<file path="src/rtl/buraq_wb_pkg.sv">
// Shared types for the BURAQ MEM/WB writeback stage: result-source select, load funct3 codes and pipeline register layout.
// Used by writeback_stage and load_extend.
package buraq_wb_pkg;

  localparam int WB_XLEN   = 32;
  localparam int WB_REG_AW = 5;

  typedef enum logic [1:0] {
    WB_ALU = 2'd0,
    WB_MEM = 2'd1,
    WB_PC4 = 2'd2,
    WB_CSR = 2'd3
  } wb_sel_e;

  localparam logic [2:0] LB  = 3'b000;
  localparam logic [2:0] LH  = 3'b001;
  localparam logic [2:0] LW  = 3'b010;
  localparam logic [2:0] LBU = 3'b100;
  localparam logic [2:0] LHU = 3'b101;

  // we already folds in reg_we, rd != 0 and the misalign drop
  typedef struct packed {
    logic                 valid;
    logic                 we;
    logic                 misalign;
    logic [WB_REG_AW-1:0] rd;
    logic [WB_XLEN-1:0]   data;
  } wb_stage_t;

endpackage

</file>
<file path="src/rtl/load_extend.sv">
// Combinational load alignment and sign/zero extension for the writeback stage.
// Reserved funct3 codes decode as LW.
module load_extend
  import buraq_wb_pkg::*;
#(
  parameter int DATA_WIDTH = WB_XLEN
) (
  input  logic [2:0]            funct3,
  input  logic [1:0]            off,
  input  logic [DATA_WIDTH-1:0] word,
  output logic [DATA_WIDTH-1:0] data,
  output logic                  misalign
);

  logic [7:0]  byte_sel;
  logic [15:0] half_sel;

  always_comb begin
    case (off)
      2'd0:    byte_sel = word[7:0];
      2'd1:    byte_sel = word[15:8];
      2'd2:    byte_sel = word[23:16];
      default: byte_sel = word[31:24];
    endcase
    half_sel = off[1] ? word[31:16] : word[15:0];
  end

  always_comb begin
    data     = word;
    misalign = 1'b0;
    case (funct3)
      LB:  data = {{(DATA_WIDTH-8){byte_sel[7]}}, byte_sel};
      LBU: data = {{(DATA_WIDTH-8){1'b0}}, byte_sel};
      LH: begin
        data     = {{(DATA_WIDTH-16){half_sel[15]}}, half_sel};
        misalign = off[0];
      end
      LHU: begin
        data     = {{(DATA_WIDTH-16){1'b0}}, half_sel};
        misalign = off[0];
      end
      LW: begin
        data     = word;
        misalign = |off;
      end
      default: begin
        data     = word;
        misalign = |off;
      end
    endcase
  end

endmodule

</file>
<file path="src/rtl/writeback_stage.sv">
// Registered MEM/WB writeback stage: source mux, load extension, one RF write per retired instruction, forwarding bus.
// Optional retire counter enabled by defining WB_RETIRE_CNT_EN.
module writeback_stage
  import buraq_wb_pkg::*;
#(
  parameter int DATA_WIDTH     = WB_XLEN,
  parameter int REG_ADDR_WIDTH = WB_REG_AW
`ifdef WB_RETIRE_CNT_EN
  , parameter int CNT_WIDTH    = 64
`endif
) (
  input  logic                      clk,
  input  logic                      rst_n,
  input  logic                      in_valid,
  output logic                      in_ready,
  input  logic                      stall,
  input  logic                      flush,
  input  logic                      in_reg_we,
  input  logic [REG_ADDR_WIDTH-1:0] in_rd,
  input  logic [1:0]                in_wb_sel,
  input  logic [2:0]                in_ld_funct3,
  input  logic [1:0]                in_addr_lo,
  input  logic [DATA_WIDTH-1:0]     in_alu_data,
  input  logic [DATA_WIDTH-1:0]     in_mem_data,
  input  logic [DATA_WIDTH-1:0]     in_pc4,
  input  logic [DATA_WIDTH-1:0]     in_csr_data,
  output logic                      rf_we,
  output logic [REG_ADDR_WIDTH-1:0] rf_waddr,
  output logic [DATA_WIDTH-1:0]     rf_wdata,
  output logic                      fwd_valid,
  output logic [REG_ADDR_WIDTH-1:0] fwd_rd,
  output logic [DATA_WIDTH-1:0]     fwd_data,
  output logic                      ld_misalign
`ifdef WB_RETIRE_CNT_EN
  , output logic [CNT_WIDTH-1:0]    retire_count
`endif
);

  logic                  accept;
  logic                  is_mem;
  logic                  ld_mis;
  logic                  drop;
  logic [DATA_WIDTH-1:0] ld_data;
  logic [DATA_WIDTH-1:0] src_data;
  wb_stage_t             wb_q;

  assign in_ready = ~stall;
  assign accept   = in_valid & ~stall & ~flush;

  load_extend #(.DATA_WIDTH(DATA_WIDTH)) u_load_extend (
    .funct3   (in_ld_funct3),
    .off      (in_addr_lo),
    .word     (in_mem_data),
    .data     (ld_data),
    .misalign (ld_mis)
  );

  assign is_mem = (wb_sel_e'(in_wb_sel) == WB_MEM);
  assign drop   = is_mem & ld_mis;

  always_comb begin
    src_data = in_alu_data;
    case (wb_sel_e'(in_wb_sel))
      WB_MEM:  src_data = ld_data;
      WB_PC4:  src_data = in_pc4;
      WB_CSR:  src_data = in_csr_data;
      default: src_data = in_alu_data;
    endcase
  end

  // valid is rewritten every cycle so a stall can never replay a write
  always_ff @(posedge clk or negedge rst_n) begin
    if (!rst_n) begin
      wb_q <= '0;
    end else begin
      wb_q.valid    <= accept;
      wb_q.misalign <= accept & drop;
      if (accept) begin
        wb_q.we   <= in_reg_we & (in_rd != '0) & ~drop;
        wb_q.rd   <= in_rd;
        wb_q.data <= src_data;
      end
    end
  end

  assign rf_we       = wb_q.valid & wb_q.we;
  assign rf_waddr    = wb_q.rd;
  assign rf_wdata    = wb_q.data;
  assign fwd_valid   = rf_we;
  assign fwd_rd      = wb_q.rd;
  assign fwd_data    = wb_q.data;
  assign ld_misalign = wb_q.misalign;

`ifdef WB_RETIRE_CNT_EN
  always_ff @(posedge clk or negedge rst_n) begin
    if (!rst_n) begin
      retire_count <= '0;
    end else if (wb_q.valid & ~wb_q.misalign) begin
      retire_count <= retire_count + CNT_WIDTH'(1);
    end
  end
`endif

endmodule

</file>
<file path="config.mk">
export PLATFORM = ihp-sg13g2
export DESIGN_NAME = writeback_stage
export DESIGN_NICKNAME = d
export VERILOG_FILES = /design/src/rtl/buraq_wb_pkg.sv /design/src/rtl/load_extend.sv /design/src/rtl/writeback_stage.sv
export SDC_FILE = /design/constraint.sdc
export NUM_CORES = 1
export LEC_CHECK = 0
export ABC_AREA = 1
export ABC_CLOCK_PERIOD_IN_PS = 1000
export BUFFER_PORTS_ARGS = -buffer_cell sg13g2_buf_1
export CELL_PAD_IN_SITES_DETAIL_PLACEMENT = 0
export CELL_PAD_IN_SITES_GLOBAL_PLACEMENT = 1
export CORE_AREA = 18 18 127 211
export DETAILED_ROUTE_END_ITERATION = 10
export DIE_AREA = 0 0 145 229
export GPL_ROUTABILITY_DRIVEN = 0
export HOLD_SLACK_MARGIN = 0.1
export PLACE_DENSITY = 0.81
export SETUP_SLACK_MARGIN = 0.2
export SYNTH_ARGS = -nofsm -noshare
export SYNTH_HDL_FRONTEND = slang
export SYNTH_HIERARCHICAL = 1
export SYNTH_SLANG_ARGS = --single-unit
</file>
<file path="constraint.sdc">
create_clock -name clk -period 1 [get_ports clk]
set_input_delay 0.05 -clock clk [delete_from_list [all_inputs] [get_ports clk]]
set_output_delay 0.05 -clock clk [all_outputs]
set_load 0.03 [all_outputs]
</file>
==> impl_summary.md, run 1 <==
Run status
The flow ran to the end, and the final reports show no timing, DRC or antenna violations.

Global routing
In the global route stage, Metal4 resource usage came out at 0.00594. The routing usage on Metal2 is 0.249. The overall global routing resource usage is 0.0949.

Metal2 is the most crowded layer. The via count of the first global-routing pass is 4,734. The total grt overflow is 0. The initial antenna violation count is 0.

The routing usage on Metal3 is 0.140. The global-route wire length before repair is between 30,000 and 40,000 um. Entering global routing, the biggest net connects 9 pins.

Clocking
The count of H-tree levels built during CTS is 3. The clock latency reported for the late side of the worst-skew pair is 0.17 ns. The cell at the root of the clock tree is sg13g2_buf_8.

TritonCTS built the clock tree. Clock-pin slew was measured on the worst setup and hold paths at around 0.030 ns. The clock net in this run drives a total of 40 sinks. The clock passes through at most 2 buffers. The CTS buffer count is 9.

Synthesis
The compound-cell area share of the yosys netlist was 0.0800. The area of the mapped netlist is just under 7000 um^2. The parity-gate share of the synthesized area counting xor and xnor cells is 0.00420. The average cell area after synthesis is 11.1 um^2. Of the total synthesized cell area, the portion taken by AND, OR, NAND and NOR gates is 0.426. The area share of the leading cell type in the synthesized netlist is 0.283. After synthesis, the share of cell area in mux cells is 0.00787. For this run, the register share of the synthesized area comes to 0.283. The netlist uses 27 different library cells.

The number of nets handed over by synthesis was 770. During synthesis, Yosys emitted a total of 4 warnings. The main combinational cell family by area after synthesis is simple AND/OR/NAND/NOR gates.

After synthesis the netlist holds a flip-flop and latch count of 40. The synthesized instance count is 624. Ranked by total cell area, the synthesized netlist is headed by sg13g2_dfrbpq_1 (28%), sg13g2_nand3_1 (17%), sg13g2_nor2_1 (10%). The dominant cell type by area after synthesis is sg13g2_dfrbpq_1.

Final layout
At the end of the flow the core is filled with cells to 0.448. Of the cells placed in the final design, the portion with a size suffix greater than 1 is 0.141. For this run, the number of standard cells in the final layout without fillers is 885. The filler cells instantiated in the layout total roughly 1,400. The repair_antennas step left the layout with diodes totalling 0. The final net count is 1,033. Summing all multi-input logic gate instances after layout gives approximately 3600 um^2. In the layout the commonest cells are sg13g2_buf_1 (305), sg13g2_nand3_1 (127), sg13g2_nor2_1 (93).

The post-route standard cell area excluding fillers is 9190 um^2. The sequential cells in the finished layout cover a total of roughly 2000 um^2. Leaving out fill and tap cells, the most frequent cell in the layout is sg13g2_buf_1. Relative to the synthesized area, the layout overhead comes to 32.9%.

Routing
For this block, the routed nets add up to approximately 23,000 um of wire. The residual antenna-violating net count after detailed routing is 0. In the routed layout, each cell is associated on average with a via count of about 5.3. The first detailed-routing pass took 4 iterations. The number of design-rule violations left by the first detailed-router iteration is 240. The routed layout has between 4,000 and 5,000 vias. The total DRC errors in the routed layout is 0. The average detailed-routed wire length per instance is about 26 um.

Run
The number of max-cap violations is 0.

Setup path
The type of the setup path with the least slack is in2reg. Data arrives at the worst endpoint at between 0.9 and 1 ns. The endpoint identified for the worst register-to-register timing path is fwd_data[16]$_DFFE_PN0P_. The worst reg2reg path depth is 2. For the worst setup path, the data required time is approximately 1.1 ns. STA classifies the critical path startpoint as an input pin.

The largest fanout of any net on the critical path is 6. The worst register-to-register path has a setup slack of ~0.52 ns. The reg-to-reg critical path startpoint is fwd_data[16]$_DFFE_PN0P_. The critical path capture point type is a flip-flop.

Placed design
The placed wire-length estimate after detailed placement is 20,400 um. Including well taps, the total number of placed cells is 850. The instance area at placement is ~8500 um^2. Buffers placed on the I/O ports in this run total around 220.

Die
For this configuration, the core starts out at a cell density of 0.337. The number of ports placed on the die boundary is between 200 and 250. The area enclosed by the die boundary is roughly 33,000 um^2. The number of placement rows is 50. Measured along the y axis, the die boundary spans 229 um. In this run the horizontal extent of the chip is approximately 150 um. During tapcell insertion the tool placed 0 well taps.

The region available for standard cell placement spans roughly 21,000 um^2.

Power
The maximum VDD drop is 0.0105 V. The overall power is about 5.5 mW. The leakage power summed over all cells is around 740 nW. For this design the ratio of total power to cell area is 603 nW/um^2.

Min path
In this run the worst hold path is classified as in2async.

Timing
At the pin with the least slew margin, the transition time is roughly 0.25 ns. The setup clock skew after layout is 0 ns. Setup repair after global routing could not meet its margin everywhere.

The highest achievable clock rate is between 1000 and 1500 MHz. The relative max-transition margin is 0.902. The max-fanout violation count is 0. The number of endpoints failing setup at the final stage is 0. The final count of pins violating max slew was 0. Across all hold checks on the routed design, the worst slack comes to roughly 0.15 ns. Of the available clock period, the critical path in the final layout requires 0.872. The total count of hold-check failures in the final report is 0. The minimum period implied by the final worst setup slack is 0.872 ns.
cells by family after synthesis:
family	after synthesis
compound gates	59
xor+xnor	2
buf+inv	171
flops	40
mux	3
simple gates	349
metal layers:
layer,vias to the layer above,routed length (um)
Metal4,0,1340
Metal1,2484,-
Metal5,-,0
Metal2,2045,12100
Metal3,153,9880
how the worst max path moves through the flow:
stage / from / end / cells past startpoint
floorplan: in_ld_funct3[1] / fwd_data[9]$_DFFE_PN0P_ / 10
global placement: in_addr_lo[1] / fwd_data[5]$_DFFE_PN0P_ / 13
detailed placement: in_addr_lo[1] / fwd_data[5]$_DFFE_PN0P_ / 13
CTS: in_addr_lo[1] / fwd_data[22]$_DFFE_PN0P_ / 12
global route: in_addr_lo[1] / fwd_data[25]$_DFFE_PN0P_ / 12
finish: in_mem_data[23] / fwd_data[27]$_DFFE_PN0P_ / 11
synthesized netlist by cell type (all sizes together):
cell	n
a22oi	7
a21oi	4
nand3b	1
buf	112
dfrbpq	40
nand3	127
nor2b	12
inv	59
nor3	2
o21ai	48
nand4	1
xor2	1
xnor2	1
mux2	3
nand2	100
nor2	102
nand2b	4
critical path: stages:
cell	delay, ns
sg13g2_buf_2	0.08
sg13g2_nand2_2	0.06
sg13g2_nand3_1	0.05
sg13g2_nand4_1	0.16
sg13g2_buf_4	0.14
sg13g2_buf_1	0.08
sg13g2_nand3_1	0.04
sg13g2_inv_1	0.03
sg13g2_o21ai_1	0.12
sg13g2_nor2_1	0.06
sg13g2_nor2_1	0.05
power breakdown:
part / switching (mW) / internal (mW)
sequential: 0.157 / 2.48
combinational: 1.20 / 0.631
clock: 0.414 / 0.660
total: 1.77 / 3.77
area by class of cell:
class	count	share of cell area
Clock buffer	9	0.0231
Inverter	59	0.0387
Timing Repair Buffer	364	0.328
Sequential cell	40	0.213
Multi-Input combinational cell	413	0.396
metrics by stage:
stage	setup slack [ns]	TNS, ns
after floorplan	0.141	0
after global placement	-0.241	-4.31
after detailed placement	-0.267	-4.77
after CTS	0.129	0
after global routing	0.0381	0
final	0.128	0
state kept, by name (all words and copies together), names as in the netlist:
| register | cells |
|---|---|
| fwd_data | 32 |
| fwd_rd | 5 |
| ld_misalign | 1 |
| wb_q | 2 |
repair_timing:
item | 4_1_cts | 5_1_grt
endpoints found under the setup margin | 33 | 33
hold buffers | 6 | 0
endpoints found under the hold margin | 6 | 0
gates cloned | 0 | 0
setup buffers | 14 | 6
gates resized for setup | 37 | 21
pin swaps | 36 | 40
Note: power is estimated with default switching activity, not from simulation.
==> run 2, diff against run 1 <==
==> constraint.sdc (replaced) <==
create_clock -name clk -period 1 [get_ports clk]
set_input_delay 0.15 -clock clk [delete_from_list [all_inputs] [get_ports clk]]
set_output_delay 0.15 -clock clk [all_outputs]
set_load 0.03 [all_outputs]
==> impl_summary.md, run 2 (same netlist as run 1, synthesis figures left out) <==
Final layout
The number of diodes added for antenna fixing is 0 (unchanged). The layout filler cell count is 1,343 (-2.6%). The final net count was 1,036 (+0.29%). The library cells used most frequently in the layout, excluding fill and tap cells, are sg13g2_buf_1 (294), sg13g2_nand3_1 (127), sg13g2_nor2_1 (90). The post-route standard cell area excluding fillers is 9580 um^2 (+4.3%). The synthesis-to-layout area growth is 38.6%.

The area used by sequential logic in the layout came to 1960 um^2 (unchanged). The share of final-layout standard cells stronger than drive strength 1 came to 0.167 (+0.0254). The flip-flop count of the largest register after layout is 32 (unchanged). The most common library cell in the layout ignoring fill and taps is sg13g2_buf_1. The final design utilization was 0.467 (+0.0194). The final cell count without fillers is 888 (+0.34%). The area of the multi-input gates is 3660 um^2 (+0.40%).

Power
The overall power is 5.58 mW (+0.76%). The areal power density over the cells is 582 nW/um^2 (-3.4%). The leakage power summed over all cells came to 730 nW (-1.1%).

The maximum VDD drop is 0.0125 V (+19%).

Clocking
The total number of clock tree sinks is 40 (unchanged). The clock transition at the registers of the reported paths is 0.03 ns (about the same). The count of hold-fix buffers inserted at cts is 0 (-6). The clock latency reported for the late side of the worst-skew pair is 0.17 ns (about the same). The cell at the root of the clock tree is sg13g2_buf_8. The buffer depth of the longest clock path is 2 (unchanged). The count of H-tree levels built during CTS is 3 (unchanged). TritonCTS built the clock tree. The CTS buffer count came to 9 (unchanged).

Setup path
The worst flop-to-flop path endpoint is fwd_data[25]$_DFFE_PN0P_. The setup slack on the worst flop-to-flop path is 0.52 ns (about the same). The worst setup path is launched from an input pin. The largest fanout of any net on the critical path was 7 (+1). The worst setup path is captured at a flip-flop.

The type of the setup path with the least slack is in2reg. The data required time at the worst endpoint was 1.05 ns (about the same). The arrival time reported for the critical path endpoint is 1.02 ns (+0.10 ns).

The worst reg2reg path depth is 2 (unchanged). The reg-to-reg critical path startpoint is fwd_data[25]$_DFFE_PN0P_.

Routing
The residual antenna-violating net count after detailed routing is 0 (unchanged). The number of design-rule violations left by the first detailed-router iteration came to 280 (+17%). The average detailed-routed wire length per instance is 26.0 um (-1.6%).

The total DRC errors in the routed layout is 0 (unchanged). The detailed-routing wirelength on Metal2 is 11,800 um (-2.8%). The Metal3 wirelength from detailed routing came to 9900 um (+0.26%).

The via count is 4,750 (+1.5%). The detailed-route vias per instance is 5.35 (+1.1%). The first-pass detailed-route iteration total came to 4 (unchanged).

The total wirelength of the detailed-routed design is 23,100 um (-1.3%). The Metal4 routed wirelength came to 1360 um (+1.3%).

Timing
The number of endpoints failing setup at the final stage is 0 (unchanged). The final sum of negative setup slack is 0 ns (unchanged). Setup repair after global routing could not meet its margin everywhere. The final critical-path setup slack came to 0.0214 ns (-0.107 ns).

The part of the cycle the worst path needs is 0.979 (+0.107). The final count of pins violating max slew came to 0 (unchanged). The transition time at the pin with the least slew margin is 0.185 ns (-0.0612 ns). The worst hold slack was 0.170 ns (+0.0234 ns). The total count of hold-check failures in the final report is 0 (unchanged). The minimum period implied by the final worst setup slack is 0.979 ns (+0.107 ns). The max-fanout violation count is 0 (unchanged). The highest achievable clock rate came to 1020 MHz (-11%). The setup clock skew after layout is 0 ns (unchanged). The relative max-transition margin is 0.926 (+0.0244).

Die
The vertical extent of the die is 229 um (unchanged). The die width came to 145 um (unchanged). The area enclosed by the die boundary is 33,200 um^2 (unchanged).

The number of placement rows is 50 (unchanged). The number of tapcells is 0 (unchanged). The area of the placeable core is 20,500 um^2 (unchanged). The number of ports placed on the die boundary is 224 (unchanged). The initial cell density of the core came to 0.337 (unchanged).

Global routing
The maximum number of pins on one net before global-route repair was 9 (unchanged). The via count of the first global-routing pass came to 4,797 (+1.3%). The initial antenna violation count was 0 (unchanged). The global-route wire length before repair is 33,600 um (-0.89%). The total grt overflow came to 0 (unchanged).

The overall global routing resource usage is 0.0931 (-0.00175).

Placed design
The instance area at placement was 8810 um^2 (+3.9%). The placed wire-length estimate after detailed placement was 20,400 um (-0.21%). The number of port buffers is 223 (unchanged).

The number of instances in the placed design is 864 (+1.6%). The post-placement worst setup slack is -0.291 ns (-0.0244 ns).

Run status
The run finished with clean final reports.

Min path
The number of instances on the worst hold path is 3. For hold timing, the worst endpoint is fwd_rd[3]$_DFFE_PN0P_. The worst min-delay path category is in2reg. The startpoint identified for the worst hold timing path is in_rd[3].

Run
The number of max-cap violations is 0 (unchanged).
## run 2: cell count changes in the layout (fill, tap and decap cells not counted), moves of 2 or more
| cell | delta |
|---|---|
| sg13g2_a21oi_1 | -2 |
| sg13g2_a21oi_2 | +2 |
| sg13g2_buf_1 | -11 |
| sg13g2_buf_16 | +5 |
| sg13g2_buf_4 | +2 |
| sg13g2_buf_8 | +13 |
| sg13g2_dlygate4sd3_1 | -6 |
| sg13g2_nor2_1 | -3 |
| sg13g2_nor2_2 | +3 |
## run 2: worst max-delay path, cell delays in order
cell	delay, ns
sg13g2_buf_16	0.06
sg13g2_inv_8	0.03
sg13g2_nand2_2	0.05
sg13g2_nand3_1	0.05
sg13g2_nand4_1	0.16
sg13g2_buf_8	0.14
sg13g2_buf_8	0.08
sg13g2_nand3_1	0.04
sg13g2_inv_1	0.03
sg13g2_o21ai_1	0.10
sg13g2_nor2_1	0.06
sg13g2_nor2_1	0.07
## run 2: area by class of cell
cell class / instances / share of cell area
multi-input cells: 413 / 0.381
clock buffers: 9 / 0.0222
inverters: 59 / 0.0369
flip-flops and latches: 40 / 0.204
repair buffers: 367 / 0.355
## run 2: worst max-delay path by stage
| stage | startpoint | endpoint | slack (ns) | depth (start not counted) |
|---|---|---|---|---|
| 6_report | in_addr_lo[1] | fwd_data[10]$_DFFE_PN0P_ | 0.02 | 12 |
| 5_1_grt | in_addr_lo[1] | fwd_data[4]$_DFFE_PN0P_ | -0.05 | 12 |
| 4_1_cts | in_addr_lo[1] | fwd_data[10]$_DFFE_PN0P_ | 0.04 | 12 |
| 3_5_place_dp | in_addr_lo[1] | fwd_data[4]$_DFFE_PN0P_ | -0.29 | 11 |
| 3_3_place_gp | in_addr_lo[1] | fwd_data[4]$_DFFE_PN0P_ | -0.29 | 11 |
| 2_1_floorplan | in_ld_funct3[1] | fwd_data[9]$_DFFE_PN0P_ | 0.04 | 10 |
## run 2: repair_timing
item	CTS	global route
resized for setup	47	26
endpoints found under the setup margin	34	36
setup buffers	11	4
pin swaps	43	27
## run 2: layer usage
layer | GRT usage | vias up | share of wire
Metal1 | - | 2483 | -
Metal2 | 0.241 | 2122 | 0.51
Metal3 | 0.139 | 145 | 0.43
Metal4 | 0.00777 | 0 | 0.059
Metal5 | 0 | - | 0
## run 2: report_power, final
group	switching (mW)	internal (mW)
logic	1.20	0.695
clock network	0.399	0.659
registers	0.147	2.48
total	1.74	3.84
==> run 3, diff against run 2 <==
--- a/config.mk
+++ b/config.mk
@@ -5,17 +5,16 @@
 export SDC_FILE = /design/constraint.sdc
 export NUM_CORES = 1
 export LEC_CHECK = 0
-export ABC_AREA = 1
 export ABC_CLOCK_PERIOD_IN_PS = 1000
 export BUFFER_PORTS_ARGS = -buffer_cell sg13g2_buf_1
 export CELL_PAD_IN_SITES_DETAIL_PLACEMENT = 0
 export CELL_PAD_IN_SITES_GLOBAL_PLACEMENT = 1
-export CORE_AREA = 18 18 127 211
+export CORE_AREA = 18 18 119 196
 export DETAILED_ROUTE_END_ITERATION = 10
-export DIE_AREA = 0 0 145 229
+export DIE_AREA = 0 0 137 214
 export GPL_ROUTABILITY_DRIVEN = 0
 export HOLD_SLACK_MARGIN = 0.1
-export PLACE_DENSITY = 0.81
+export PLACE_DENSITY = 0.8
 export SETUP_SLACK_MARGIN = 0.2
 export SYNTH_ARGS = -nofsm -noshare
 export SYNTH_HDL_FRONTEND = slang
==> constraint.sdc (replaced) <==
create_clock -name clk -period 1 [get_ports clk]
set_input_delay 0.15 -clock clk [delete_from_list [all_inputs] [get_ports clk]]
set_output_delay 0.15 -clock clk [all_outputs]
set_load 0.01 [all_outputs]
==> impl_summary.md, run 3 <==
Synthesis
The area of the mapped netlist is 6040 um^2 (-13%). Ranked by total cell area, the synthesized netlist is headed by sg13g2_dfrbpq_1 (32%), sg13g2_mux4_1 (21%), sg13g2_mux2_1 (12%). The net count after synthesis is 483 (-37%). The most used flip-flop cell after synthesis is sg13g2_dfrbpq_1. The share of synthesized area spent on multiplexers was 0.332 (+0.324). The parity-gate share of the synthesized area counting xor and xnor cells was 0 (-0.00420). The count of different cell masters after synthesis was 29 (+7.4%). The average cell area after synthesis is 17.9 um^2 (+62%). The area share of the leading cell type in the synthesized netlist is 0.325 (+0.0411).

The post-synthesis sequential area ratio was 0.325 (+0.0411). The synthesis-stage register bit count is 40 (unchanged). The Yosys warning count is 4 (unchanged). The synthesized instance count is 337 (-46%). The compound-cell area share of the yosys netlist is 0.0907 (+0.0107). By instance count, the leading cell after synthesis is sg13g2_buf_1. Of all cell types, the one taking the most synthesized area is sg13g2_dfrbpq_1. The simple-gate share of the synthesized area is 0.0730 (-0.353).

The main combinational cell family by area after synthesis is multiplexers. The commonest cells after synthesis are sg13g2_buf_1 (81), sg13g2_dfrbpq_1 (40), sg13g2_mux2_1 (40).

Timing
The max-fanout violation count was 0 (unchanged). The worst hold slack is 0.192 ns (+0.0213 ns). The setup clock skew after layout came to 0 ns (unchanged). The part of the cycle the worst path needs is 1.12 (+0.142). Setup repair after global routing could not meet its margin everywhere.

The relative max-transition margin is 0.927 (+0.00123). The highest achievable clock rate is 892 MHz (-13%). The total count of hold-check failures in the final report is 0 (unchanged).

The final count of pins violating max slew is 0 (unchanged). The final critical-path setup slack is -0.121 ns (-0.142 ns). The minimum period implied by the final worst setup slack is 1.12 ns (+0.142 ns). The number of endpoints failing setup at the final stage is 31 (+31).

The transition time at the pin with the least slew margin is 0.182 ns (-0.00309 ns).

Global routing
The initial antenna violation count is 0 (unchanged). The maximum number of pins on one net before global-route repair is 9 (unchanged). The overall global routing resource usage is 0.0888 (-0.00427). The via count of the first global-routing pass is 3,331 (-31%).

The total grt overflow is 0 (unchanged). The global-route wire length before repair is 27,500 um (-18%).

Routing
The Metal4 routed wirelength was 1130 um (-16%). The detailed-routing wirelength on Metal2 was 11,000 um (-7.0%). The via count is 3,271 (-31%). The residual antenna-violating net count after detailed routing is 0 (unchanged). The detailed-route vias per instance is 5.87 (+9.8%).

The total DRC errors in the routed layout came to 0 (unchanged). The first-pass detailed-route iteration total is 4 (unchanged). The average detailed-routed wire length per instance is 35.4 um (+36%). The number of design-rule violations left by the first detailed-router iteration was 225 (-20%). The total wirelength of the detailed-routed design was 19,700 um (-14%). The Metal3 wirelength from detailed routing was 7620 um (-23%).

Power
The leakage power summed over all cells is 632 nW (-13%). The maximum VDD drop is 0.00471 V (-62%). The areal power density over the cells came to 665 nW/um^2 (+14%).

The overall power is 5.46 mW (-2.3%).

Placed design
The placed wire-length estimate after detailed placement is 17,400 um (-15%). The number of port buffers came to 223 (unchanged). The instance area at placement is 7570 um^2 (-14%).

Final layout
The layout filler cell count was 1,064 (-21%). The most common library cell in the layout ignoring fill and taps is sg13g2_buf_1. Compared with the post-synthesis result, the final layout area differs by 35.9%. The flip-flop count of the largest register after layout was 32 (unchanged). Leaving out fill and tap cells, the most frequent cells in the layout are sg13g2_buf_1 (261), sg13g2_mux2_1 (40), sg13g2_dfrbpq_1 (40). The post-route standard cell area excluding fillers is 8200 um^2 (-14%).

The share of final-layout standard cells stronger than drive strength 1 came to 0.163 (-0.00329). The final net count is 705 (-32%). The number of diodes added for antenna fixing is 0 (unchanged).

Die
The die width was 137 um (-5.5%). The number of ports placed on the die boundary came to 224 (unchanged). The area of the placeable core is 17,400 um^2 (-15%). The number of tapcells is 0 (unchanged). The number of placement rows is 46 (-8.0%). The vertical extent of the die is 214 um (-6.6%).

The area enclosed by the die boundary came to 29,300 um^2 (-12%). The initial cell density of the core is 0.346 (+0.00891).

Clocking
The CTS buffer count was 9 (unchanged). The total number of clock tree sinks is 40 (unchanged). The count of H-tree levels built during CTS is 3 (unchanged). The buffer depth of the longest clock path is 2 (unchanged). TritonCTS built the clock tree. The clock latency reported for the late side of the worst-skew pair came to 0.17 ns (about the same).

The clock transition at the registers of the reported paths is 0.02 ns (about the same). The cell at the root of the clock tree is sg13g2_buf_8.

Setup path
The largest fanout of any net on the critical path is 6 (-1). The combined buffer and inverter count along the critical path is 2 (-3). The data required time at the worst endpoint is 1.05 ns (about the same). The delay contributed by the slowest stage of the critical path was 0.28 ns (+0.12 ns). The arrival time reported for the critical path endpoint is 1.17 ns (+0.15 ns). The master of the slowest instance on the critical path is sg13g2_or4_1. The setup slack on the worst flop-to-flop path was 0.54 ns (+0.02 ns). The critical path capture point type is a flip-flop.

The critical path in this run is classified as in2reg. Broken down by cell family, the worst path's largest delay share belongs to multiplexers. The signal on the critical path passes through buf_16, mux2_2, nor3_2, or4_1, buf_8, o21ai_1, mux4_1, mux2_1. The critical path startpoint category is an input pin.

Run status
The final reports fail on negative setup slack. The run finished, with violations left.

Min path
The worst min-delay path category is in2reg.

Run
The number of max-cap violations is 0 (unchanged).
==> run 3: changes by cell type after synthesis, moves of 4 or more <==
cell            change
sg13g2_nand3_1    -126
sg13g2_mux4_1      +33
sg13g2_buf_2       -11
sg13g2_a22oi_1      +8
sg13g2_o21ai_1     -28
sg13g2_nor2_2       -4
sg13g2_nand2_1     -51
sg13g2_nor2_1      -91
sg13g2_a21o_1      +12
sg13g2_mux2_1      +37
sg13g2_nand2_2     -31
sg13g2_inv_1       -33
==> run 3: what timing repair did <==
action                     4_1_cts  5_1_grt
hold buffers                     0        0
setup endpoints to repair       34       33
resized for setup               35       19
pin swaps                       17       11
setup buffers                    6        5
==> run 3: report_power, final <==
| group | switching (mW) | internal [mW] |
|---|---|---|
| registers | 0.174 | 2.61 |
| logic | 0.740 | 0.842 |
| clock network | 0.429 | 0.660 |
| total | 1.34 | 4.11 |
==> run 3: logic make-up (layout without fill, tap and decap cells) <==
| family | Yosys count | count (layout) |
|---|---|---|
| buf+inv | 121 | 341 |
| simple gates | 50 | 50 |
| compound gates | 52 | 52 |
| mux | 74 | 74 |
| flops | 40 | 40 |
==> run 3: layout make-up <==
type / instances / area [um^2] / share of cell area
inverters: 24 / 147 / 0.0179
flip-flops and latches: 40 / 1960 / 0.239
clock buffers: 9 / 212 / 0.0259
repair buffers: 308 / 2790 / 0.340
multi-input cells: 176 / 3100 / 0.377
==> run 3: path summary, 6_finish.rpt <==
kind                                     startpoint                  endpoint  depth (start not counted)
min reg2reg                    wb_q[38]$_DFFE_PN0P_      wb_q[38]$_DFFE_PN0P_                          1
min in group asynchronous                     rst_n      wb_q[38]$_DFFE_PN0P_                          2
max in group asynchronous                     rst_n   fwd_data[1]$_DFFE_PN0P_                          3
max reg2reg                fwd_data[19]$_DFFE_PN0P_  fwd_data[19]$_DFFE_PN0P_                          1
max                                   in_addr_lo[1]  fwd_data[22]$_DFFE_PN0P_                          8
min                                        in_rd[0]     fwd_rd[0]$_DFFE_PN0P_                          2
==> run 3: through the flow <==
step,util,instances,setup slack (ns),setup TNS (ns)
floorplan,-,337,-0.146,-2.18
global placement,0.434,537,-0.322,-8.50
detailed placement,0.434,537,-0.357,-9.44
CTS,0.461,552,-0.114,-1.38
global route,0.470,557,-0.148,-2.83
finish,0.470,557,-0.121,-1.77
==> run 3: layer usage <==
| layer | share of wire | GRT usage |
|---|---|---|
| Metal2 | 0.56 | 0.253 |
| Metal3 | 0.39 | 0.119 |
| Metal4 | 0.057 | 0.00274 |
| Metal5 | 0 | 0 |
